**src/rtl/cpu_pkg.sv**
```systemverilog
// Shared core definitions: fetch FSM encoding, default widths, instruction field offsets.
package cpu_pkg;
  localparam int DEF_AW = 64;
  localparam int DEF_IW = 32;

  typedef enum logic [1:0] {
    FETCH_IDLE    = 2'd0,
    FETCH_REQ     = 2'd1,
    FETCH_RELEASE = 2'd2
  } fetch_state_e;

  // Register fields share bits with imm; which ones apply depends on the opcode format.
  localparam int OPC_LSB = 0;
  localparam int OPC_W   = 12;
  localparam int R0_LSB  = 12;
  localparam int R1_LSB  = 16;
  localparam int R2_LSB  = 20;
  localparam int R3_LSB  = 24;
  localparam int R4_LSB  = 28;
  localparam int REG_W   = 4;
  localparam int IMM_LSB = 16;
  localparam int IMM_W   = 16;

  function automatic logic [OPC_W-1:0] instr_opcode(input logic [DEF_IW-1:0] i);
    return i[OPC_LSB +: OPC_W];
  endfunction
endpackage

```
**src/rtl/ifq_fifo.sv**
```systemverilog
// Synchronous FIFO with flush; DEPTH must be a power of two so pointers wrap naturally.
module ifq_fifo #(
  parameter int W     = 8,
  parameter int DEPTH = 4
) (
  input  logic                     clk,
  input  logic                     rst_n,
  input  logic                     i_push,
  input  logic                     i_pop,
  input  logic                     i_flush,
  input  logic [W-1:0]             i_data,
  output logic [W-1:0]             o_data,
  output logic [$clog2(DEPTH):0]   o_count,
  output logic                     o_full,
  output logic                     o_empty
);
  localparam int PW = $clog2(DEPTH);

  logic [W-1:0]  r_mem [DEPTH];
  logic [PW-1:0] r_wr, r_rd;
  logic [PW:0]   r_count;
  logic          w_push, w_pop;

  assign o_full  = (r_count == (PW+1)'(DEPTH));
  assign o_empty = (r_count == '0);
  assign o_count = r_count;
  assign o_data  = r_mem[r_rd];
  assign w_pop   = i_pop && !o_empty;
  assign w_push  = i_push && (!o_full || w_pop);

  always_ff @(posedge clk) begin
    if (w_push && !i_flush) r_mem[r_wr] <= i_data;
  end

  always_ff @(posedge clk or negedge rst_n) begin
    if (!rst_n) begin
      r_wr    <= '0;
      r_rd    <= '0;
      r_count <= '0;
    end else if (i_flush) begin
      r_wr    <= '0;
      r_rd    <= '0;
      r_count <= '0;
    end else begin
      if (w_push) r_wr <= r_wr + 1'b1;
      if (w_pop)  r_rd <= r_rd + 1'b1;
      r_count <= r_count + {{PW{1'b0}}, w_push} - {{PW{1'b0}}, w_pop};
    end
  end
endmodule

```
**src/rtl/ifetch_queue.sv**
```systemverilog
// Instruction-fetch front end: owns the ip, masters the RAM txs/txe handshake, prefetches into a queue.
// Optional IFQ_STATS_EN adds saturating fetch/squash counters.
module ifetch_queue
  import cpu_pkg::*;
#(
  parameter int            AW         = DEF_AW,
  parameter int            IW         = DEF_IW,
  parameter int            DEPTH      = 4,
  parameter int            ADDR_STEP  = 1,
  parameter logic [AW-1:0] RESET_ADDR = '0
) (
  input  logic          clk,
  input  logic          rst_n,
  input  logic          ram_txe,
  input  logic          ram_err,
  input  logic [IW-1:0] ram_out,
  output logic          ram_txs,
  output logic          ram_re,
  output logic [AW-1:0] ram_addr,
  output logic          instr_valid,
  output logic [IW-1:0] instr,
  output logic [AW-1:0] instr_addr,
  input  logic          instr_take,
  input  logic          redirect,
  input  logic [AW-1:0] redirect_addr,
`ifdef IFQ_STATS_EN
  output logic [31:0]   stat_fetches,
  output logic [31:0]   stat_squashed,
`endif
  output logic          fault,
  output logic [AW-1:0] fault_addr
);
  localparam int CW = $clog2(DEPTH) + 1;

  fetch_state_e      r_state, w_state_nx;
  logic [AW-1:0]     r_fetch_pc, r_addr, r_fault_addr;
  logic              r_txs, r_re, r_squash, r_fault;
  logic              w_issue, w_cap, w_push, w_pop, w_full, w_empty;
  logic [CW-1:0]     w_count;
  logic [IW+AW-1:0]  w_head;

  // Capture is dropped on squash, error or a same-cycle redirect; only a kept capture advances the ip.
  assign w_cap   = (r_state == FETCH_REQ) && ram_txe;
  assign w_push  = w_cap && !r_squash && !ram_err && !redirect;
  assign w_pop   = instr_take && !w_empty && !redirect;
  assign w_issue = (r_state == FETCH_IDLE) && !ram_txe && !r_fault && !w_full && !redirect;

  always_ff @(posedge clk or negedge rst_n) begin
    if (!rst_n) r_state <= FETCH_IDLE;
    else        r_state <= w_state_nx;
  end

  always_comb begin
    w_state_nx = r_state;
    case (r_state)
      FETCH_IDLE:    if (w_issue)  w_state_nx = FETCH_REQ;
      FETCH_REQ:     if (ram_txe)  w_state_nx = FETCH_RELEASE;
      FETCH_RELEASE: if (!ram_txe) w_state_nx = FETCH_IDLE;
      default:                     w_state_nx = FETCH_IDLE;
    endcase
  end

  always_ff @(posedge clk or negedge rst_n) begin
    if (!rst_n) begin
      r_txs        <= 1'b0;
      r_re         <= 1'b0;
      r_addr       <= '0;
      r_fetch_pc   <= RESET_ADDR;
      r_squash     <= 1'b0;
      r_fault      <= 1'b0;
      r_fault_addr <= '0;
    end else begin
      if (w_issue) begin
        r_txs  <= 1'b1;
        r_re   <= 1'b1;
        r_addr <= r_fetch_pc;
      end
      if (w_cap) begin
        r_txs <= 1'b0;
        r_re  <= 1'b0;
      end
      if ((r_state == FETCH_RELEASE) && !ram_txe)
        r_squash <= 1'b0;
      else if (redirect && (r_state == FETCH_REQ) && !ram_txe)
        r_squash <= 1'b1;
      if (redirect)    r_fetch_pc <= redirect_addr;
      else if (w_push) r_fetch_pc <= r_fetch_pc + AW'(ADDR_STEP);
      // A wrong-path (squashed) error is not architecturally visible.
      if (redirect) begin
        r_fault <= 1'b0;
      end else if (w_cap && ram_err && !r_squash) begin
        r_fault      <= 1'b1;
        r_fault_addr <= r_addr;
      end
    end
  end

  ifq_fifo #(.W(IW + AW), .DEPTH(DEPTH)) u_fifo (
    .clk     (clk),
    .rst_n   (rst_n),
    .i_push  (w_push),
    .i_pop   (w_pop),
    .i_flush (redirect),
    .i_data  ({ram_out, r_addr}),
    .o_data  (w_head),
    .o_count (w_count),
    .o_full  (w_full),
    .o_empty (w_empty)
  );

  assign ram_txs     = r_txs;
  assign ram_re      = r_re;
  assign ram_addr    = r_addr;
  assign instr_valid = (w_count != '0);
  assign instr       = w_head[AW +: IW];
  assign instr_addr  = w_head[AW-1:0];
  assign fault       = r_fault;
  assign fault_addr  = r_fault_addr;

`ifdef IFQ_STATS_EN
  always_ff @(posedge clk or negedge rst_n) begin
    if (!rst_n) begin
      stat_fetches  <= '0;
      stat_squashed <= '0;
    end else if (w_cap) begin
      if (stat_fetches != '1) stat_fetches <= stat_fetches + 32'd1;
      if ((r_squash || redirect) && stat_squashed != '1) stat_squashed <= stat_squashed + 32'd1;
    end
  end
`endif
endmodule

```
**config.mk**
```make
export PLATFORM = ihp-sg13g2
export DESIGN_NAME = ifetch_queue
export DESIGN_NICKNAME = d
export VERILOG_FILES = /design/src/rtl/cpu_pkg.sv /design/src/rtl/ifq_fifo.sv /design/src/rtl/ifetch_queue.sv
export SDC_FILE = /design/constraint.sdc
export NUM_CORES = 1
export LEC_CHECK = 0
export BUFFER_PORTS_ARGS = -buffer_cell sg13g2_buf_2
export CAP_MARGIN = 20
export CORE_MARGIN = 20
export CORE_UTILIZATION = 45
export DETAILED_ROUTE_END_ITERATION = 8
export PLACE_DENSITY = 0.66
export REMOVE_ABC_BUFFERS = 1
export SKIP_CTS_REPAIR_TIMING = 1
export SLEW_MARGIN = 30
export SYNTH_ARGS = -nofsm -noshare
export SYNTH_HDL_FRONTEND = slang
export SYNTH_SLANG_ARGS = --single-unit
```
**constraint.sdc**
```tcl
create_clock -name clk -period 1.67 [get_ports clk]
set_input_delay 0.167 -clock clk [delete_from_list [all_inputs] [get_ports clk]]
set_output_delay 0.167 -clock clk [all_outputs]
set_load 0.01 [all_outputs]
```
==> impl_metrics.env, run 1 <==
export IMPL_ys_flop_type="dfrbpq_1"
export IMPL_finalClockSkew_ps=13.8
export IMPL_cp_start_kind="flop"
export IMPL_grt_total_usage_pct=9.10
export IMPL_cts_root_buf="buf_16"
export IMPL_drive_gt1_share_pct=19.6
export IMPL_holdWs_ps=27.4
export IMPL_worst_setup_path_end_kind="flop"
export IMPL_place_inst=2595
export IMPL_fin_ws_ps=108
export IMPL_tap_cells=0
export IMPL_failed_checks="fanout limit"
export IMPL_synthXorXnorAreaFrac_pct=0.953
export IMPL_grt_pass1_vias=18100
export IMPL_fanout_violations=1
export IMPL_hp_start="redirect_addr[17]"
export IMPL_first_pass_iters=5
export IMPL_rsz0062_at_grt="no"
export IMPL_grt_max_degree=17
export IMPL_synth_mux_area_share_pct=26.6
export IMPL_grt_pass1_wl_mm=143
export IMPL_whs_path_depth=3
export IMPL_max_slew_margin_pct=87.7
export IMPL_max_freq_mhz=640
export IMPL_ff2ff_setup_slack_ps=110
export IMPL_dieArea_sq_mm=0.136
export IMPL_vias=16600
export IMPL_cts_buffers=91
export IMPL_p_int_mw=34.2
export IMPL_pre_cts_slack_ps=60.6
export IMPL_rows=86
export IMPL_crit_type="reg2reg"
export IMPL_worstHoldEndpoint="r_fetch_pc[17]"
export IMPL_p_sw_mw=8.11
export IMPL_core_area_sq_mm=0.107
export IMPL_cts_tree="done"
export IMPL_worstMarginPinSlew_ps=309
export IMPL_stdcell_count=2771
export IMPL_clock_latency_ps=340
export IMPL_io_buffers=329
export IMPL_antenna_found_initial=0
export IMPL_routed_wl_mm=96.9
export IMPL_diodes=0
export IMPL_vias_per_cell=5.97
export IMPL_fin_tns_setup_ps=0
export IMPL_finalSetupViolCount=0
export IMPL_wire_per_inst_um=35.0
export IMPL_area_delta_synth_final_pct=23.1
export IMPL_clk_pin_slew_ps=20
export IMPL_rr_endpoint="r_fetch_pc[58]"
export IMPL_yosys_area_top_type_share_pct=59.1
export IMPL_fin_nets=2868
export IMPL_hold_class="in2reg"
export IMPL_yosysSeqAreaShare_pct=59.1
export IMPL_ys_ff_latch=588
export IMPL_synth_distinct_cells=34
export IMPL_initial_core_util_pct=45.6
export IMPL_r2r_start="r_fetch_pc[18]"
export IMPL_synth_top_cell_by_area="dfrbpq_1"
export IMPL_multi_input_comb_area_sq_mm=0.0172
export IMPL_io_pins=330
export IMPL_synth_comb_area_leader="multiplexers"
export IMPL_r2r_cells=8
export IMPL_place_hpwl_mm=74.1
export IMPL_synth_compound_area_share_pct=1.55
export IMPL_period_needed_ps=1560
export IMPL_path_max_fanout=7
export IMPL_power_density_mw_per_mm2=706
export IMPL_avgSynthCellArea_sq_um=25.9
export IMPL_pwr_share_clk_pct=29.9
export IMPL_outcome="complete, but fails checks"
export IMPL_netlist_instances=1881
export IMPL_synthSimpleGateAreaFrac_pct=6.06
export IMPL_seqPwrFrac_pct=56.9
export IMPL_netlist_area_sq_mm=0.0487
export IMPL_p_leak_nw=3390
export IMPL_ir_worst_vdd_mv=13.0
export IMPL_regArea_sq_mm=0.0288
export IMPL_drcViolationCount=0
export IMPL_finalMaxSlewViolations=0
export IMPL_fillers=5255
export IMPL_ant_nets=0
export IMPL_ys_warn_count=1
export IMPL_synth_most_common_cell="dfrbpq_1"
export IMPL_cts_root_to_sink_buffers=3
export IMPL_yosys_top_cells_area="dfrbpq_1 59%, mux2_1 19%, mux4_1 7.5%, buf_1 2.3%, buf_8 1.3%"
export IMPL_design_area_sq_mm=0.0600
export IMPL_cts_sinks=588
export IMPL_die_height_um=369
export IMPL_comb_power_share_pct=13.2
export IMPL_finalCritPeriodShare_pct=93.6
export IMPL_crit_arrival_ps=1780
export IMPL_routabilityCongestion=0.541
export IMPL_grt_ovfl_total=0
export IMPL_htreeDepth=4
export IMPL_report_final_hold_viol_count=0
export IMPL_place_area_sq_mm=0.0543
export IMPL_maxCapViolCount=0
export IMPL_synth_top_cells_by_count="588 x dfrbpq_1, 514 x mux2_1, 156 x buf_1, 96 x mux4_1, 82 x nand2_1"
export IMPL_chipWidth_um=369
export IMPL_cp_required_ps=1880
export IMPL_drt_iter0_drc=672
export IMPL_netSwitchingFraction_pct=19.1
how the worst max path moves through the flow:
stage / startpoint / to / slack (ps) / cells past startpoint
finish: r_fetch_pc[18] / r_fetch_pc[58] / 110 / 8
detailed placement: ram_txe / u_fifo.r_mem[0][43] / 60 / 10
floorplan: r_squash / fault_addr[0] / -3310 / 3
global placement: ram_txe / u_fifo.r_mem[0][45] / 80 / 10
CTS: u_fifo.r_rd[0] / instr[31] / -4 / 4
global route: u_fifo.r_rd[0] / instr_addr[4] / 7 / 5
routing by layer:
layer | global-route usage, % | part of all wire (%) | routed length (um) | up-vias
Metal1 | - | - | - | 8670
Metal5 | 0 | 0.0041 | 4 | -
Metal2 | 21.8 | 53 | 51400 | 7652
Metal3 | 15.2 | 46 | 44300 | 229
Metal4 | 0.0524 | 1.2 | 1200 | 2
stage by stage:
stage | util [%] | total power, mW
after detailed placement | 50.8 | 29.8
final | 56.1 | 42.3
after floorplan | - | 26.7
after global routing | 56.1 | 43.8
after CTS | 54.9 | 42.5
after global placement | 50.8 | 29.7
power by group through the flow:
stage	registers (mW)	clock network (mW)	logic, mW
after CTS	24.1	12.8	5.58
after floorplan	23.8	0	2.85
after detailed placement	24.3	0	5.55
final	24.1	12.7	5.57
after global routing	24.4	13.3	6.07
after global placement	24.2	0	5.50
cell type report:
| class | instances | area share (%) |
|---|---|---|
| multi-input cells | 1027 | 28.6 |
| tie cells | 384 | 4.64 |
| repair buffers | 656 | 11.2 |
| clock buffers | 97 | 7.33 |
| flip-flops and latches | 588 | 48.0 |
| inverters | 18 | 0.163 |
| clock inverters | 1 | 0.0181 |
cell usage in the layout (no fill, tap or decap), drive strengths merged, types with 16 or more instances in the layout:
| master | synthesis | layout |
|---|---|---|
| xnor2 | 17 | 17 |
| dfrbpq | 588 | 588 |
| tiehi | 1 | 384 |
| nor4 | 16 | 16 |
| mux4 | 96 | 96 |
| nand4 | 19 | 19 |
| or4 | 34 | 34 |
| inv | 18 | 19 |
| buf | 247 | 679 |
| nand3 | 59 | 59 |
| o21ai | 67 | 67 |
| mux2 | 514 | 514 |
| dlygate4sd3 | 0 | 74 |
| nand2 | 82 | 82 |
| nor2b | 33 | 33 |
| nor2 | 18 | 18 |
logic make-up (layout without fill, tap and decap cells):
| family | count (synthesis) | count (layout) |
|---|---|---|
| compound gates | 81 | 81 |
| xor+xnor | 32 | 32 |
| flops | 588 | 588 |
| buf+inv | 265 | 772 |
| simple gates | 304 | 304 |
| other cells | 1 | 384 |
| mux | 610 | 610 |
flip-flops by register name, summed over array words and instances, names as in the netlist:
register	cells
u_fifo.r_mem	384
ram_addr	64
u_fifo.o_count	3
u_fifo.r_rd	2
ram_re	1
fault	1
fault_addr	64
r_fetch_pc	64
r_squash	1
r_state	2
u_fifo.r_wr	2
worst max-delay path, cell delays in order (launching register included):
cell      delay (ps)
dfrbpq_1         230
nand4_1          220
nor4_2           240
nand4_1          170
buf_4            130
buf_1             80
buf_1            120
or4_1            200
nand3_1           50
Power figures use the tool's default switching activity.
==> run 2: changes to the inputs <==
--- a/config.mk
+++ b/config.mk
@@ -5,12 +5,11 @@
 export SDC_FILE = /design/constraint.sdc
 export NUM_CORES = 1
 export LEC_CHECK = 0
-export BUFFER_PORTS_ARGS = -buffer_cell sg13g2_buf_2
 export CAP_MARGIN = 20
 export CORE_MARGIN = 20
 export CORE_UTILIZATION = 45
 export DETAILED_ROUTE_END_ITERATION = 8
-export PLACE_DENSITY = 0.66
+export DONT_BUFFER_PORTS = 1
 export REMOVE_ABC_BUFFERS = 1
 export SKIP_CTS_REPAIR_TIMING = 1
 export SLEW_MARGIN = 30
==> impl_metrics.env, run 2 (synthesis results as in run 1) <==
export IMPL_outcome="complete, but fails checks"
export IMPL_failed_checks="hold timing, fanout limit"
export IMPL_drive_gt1_share_pct=8.85
export IMPL_path_max_fanout=8
export IMPL_busiest_layer="Metal2"
export IMPL_ant_nets=0
export IMPL_p_leak_nw=3560
export IMPL_metal3_usage_pct=15.1
export IMPL_final_common_cell="dfrbpq_1"
export IMPL_report_final_hold_viol_count=17
export IMPL_total_power_mw=40.8
export IMPL_maxCapViolCount=0
export IMPL_first_pass_iters=4
export IMPL_rows=86
export IMPL_place_hpwl_mm=67.5
export IMPL_vias_per_cell=6.33
export IMPL_grt_ovfl_total=0
export IMPL_grt_pass1_vias=16500
export IMPL_design_area_sq_mm=0.0572
export IMPL_grt_pass1_wl_mm=136
export IMPL_ir_worst_vdd_mv=15.1
export IMPL_tap_cells=0
export IMPL_finalMaxSlewViolations=0
export IMPL_worstHoldEndpoint="r_fetch_pc[9]"
export IMPL_htreeDepth=4
export IMPL_die_height_um=369
export IMPL_hp_start="redirect"
export IMPL_crit_type="reg2reg"
export IMPL_fin_nets=2503
export IMPL_routabilityCongestion=0.531
export IMPL_r2r_start="r_squash"
export IMPL_finalCritPeriodShare_pct=97.3
export IMPL_pre_cts_slack_ps=-99.6
export IMPL_grtUsagemetal2_pct=20.2
export IMPL_holdWs_ps=-45.4
export IMPL_path_cells="nand2b_1, nor4_1, buf_2, buf_8, buf_2, mux2_1"
export IMPL_crit_arrival_ps=1850
export IMPL_grt_total_usage_pct=8.71
export IMPL_cts_tree="done"
export IMPL_hold_class="in2reg"
export IMPL_power_density_mw_per_mm2=714
export IMPL_diodes=0
export IMPL_r2r_cells=6
export IMPL_initial_core_util_pct=45.6
export IMPL_worst_setup_path_end_kind="flop"
export IMPL_drcViolationCount=0
export IMPL_clk_pin_slew_ps=30
export IMPL_wire_per_inst_um=38.9
export IMPL_finalSetupViolCount=0
export IMPL_antenna_found_initial=0
export IMPL_max_slew_margin_pct=73.5
export IMPL_routed_wl_mm=93.5
export IMPL_cp_required_ps=1890
export IMPL_path_common_cell="buf_2"
export IMPL_whs_path_depth=1
export IMPL_cts_buffers=91
export IMPL_cts_root_to_sink_buffers=3
export IMPL_chipWidth_um=369
export IMPL_place_area_sq_mm=0.0508
export IMPL_slowest_stage="nor4_1"
export IMPL_cp_start_kind="flop"
export IMPL_critPathMaxStageDelay_ps=460
export IMPL_ff2ff_setup_slack_ps=40
export IMPL_io_pins=330
export IMPL_io_buffers=0
export IMPL_vias=15200
export IMPL_cts_root_buf="buf_16"
export IMPL_core_area_sq_mm=0.107
export IMPL_fanout_violations=3
export IMPL_worstMarginPinSlew_ps=666
export IMPL_grt_use_metal4_pct=0.0401
export IMPL_grt_max_degree=205
export IMPL_regMostFlops="u_fifo.r_mem"
export IMPL_finalClockSkew_ps=23.3
export IMPL_fin_ws_ps=44.6
export IMPL_max_freq_mhz=615
export IMPL_fin_tns_setup_ps=0
export IMPL_layout_common_cells="585 x dfrbpq_1, 514 x mux2_1, 384 x tiehi, 117 x dlygate4sd3_1, 97 x buf_16"
export IMPL_cts_sinks=588
export IMPL_period_needed_ps=1630
export IMPL_dieArea_sq_mm=0.136
export IMPL_largest_register_ffs=384
export IMPL_clock_latency_ps=350
export IMPL_area_delta_synth_final_pct=17.4
export IMPL_rr_endpoint="fault_addr[26]"
export IMPL_drt_iter0_drc=591
run 2: cell count changes in the layout (fill, tap and decap cells not counted), sizes merged:
cell	previous run	this run
buf	679	271
dlygate4sd3	74	117
run 2: stage by stage:
stage / hold WS (ps) / utilization, % / instances
after global placement: 264 / 47.5 / 2182
after floorplan: 220 / - / 2017
after CTS: -144 / 51.6 / 2280
after detailed placement: 264 / 47.5 / 2182
after global routing: -0.410 / 53.5 / 2406
final: -45.4 / 53.5 / 2406
run 2: how the worst max path moves through the flow:
stage	cells after the start	slack, ps	start	to
after floorplan	3	-3310	r_squash	fault_addr[0]
after global placement	5	-50	redirect	fault_addr[28]
after detailed placement	5	-100	redirect	fault_addr[19]
after CTS	8	-60	r_fetch_pc[30]	r_fetch_pc[36]
after global routing	8	-30	r_fetch_pc[18]	r_fetch_pc[31]
final	6	40	r_squash	fault_addr[26]
run 2: final cells by class:
type / instances / area [sq um]
Timing Repair Buffer: 291 / 3930
Fill cell: 5303 / 49700
Sequential cell: 588 / 28800
Multi-Input combinational cell: 1027 / 17200
Inverter: 18 / 98.0
Tie cell: 384 / 2790
Clock buffer: 97 / 4400
Clock inverter: 1 / 10.9
run 2: critical path: cells and delay by family (launching register included):
| family | cells | cell delay [ps] |
|---|---|---|
| buffers and inverters | 3 | 550 |
| multiplexers | 1 | 190 |
| flip-flops | 1 | 190 |
| AND/OR/NAND/NOR | 2 | 590 |
run 2: layer usage:
metal,routed length [um],vias to the layer above
Metal1,-,7922
Metal2,48600,7186
Metal3,44300,123
Metal4,687,5
Metal5,13,-
run 2: report_power, final:
| group | switching (mW) | internal [mW] |
|---|---|---|
| registers | 2.07 | 22.5 |
| logic | 1.31 | 2.23 |
| clock network | 4.28 | 8.43 |
| total | 7.66 | 33.2 |
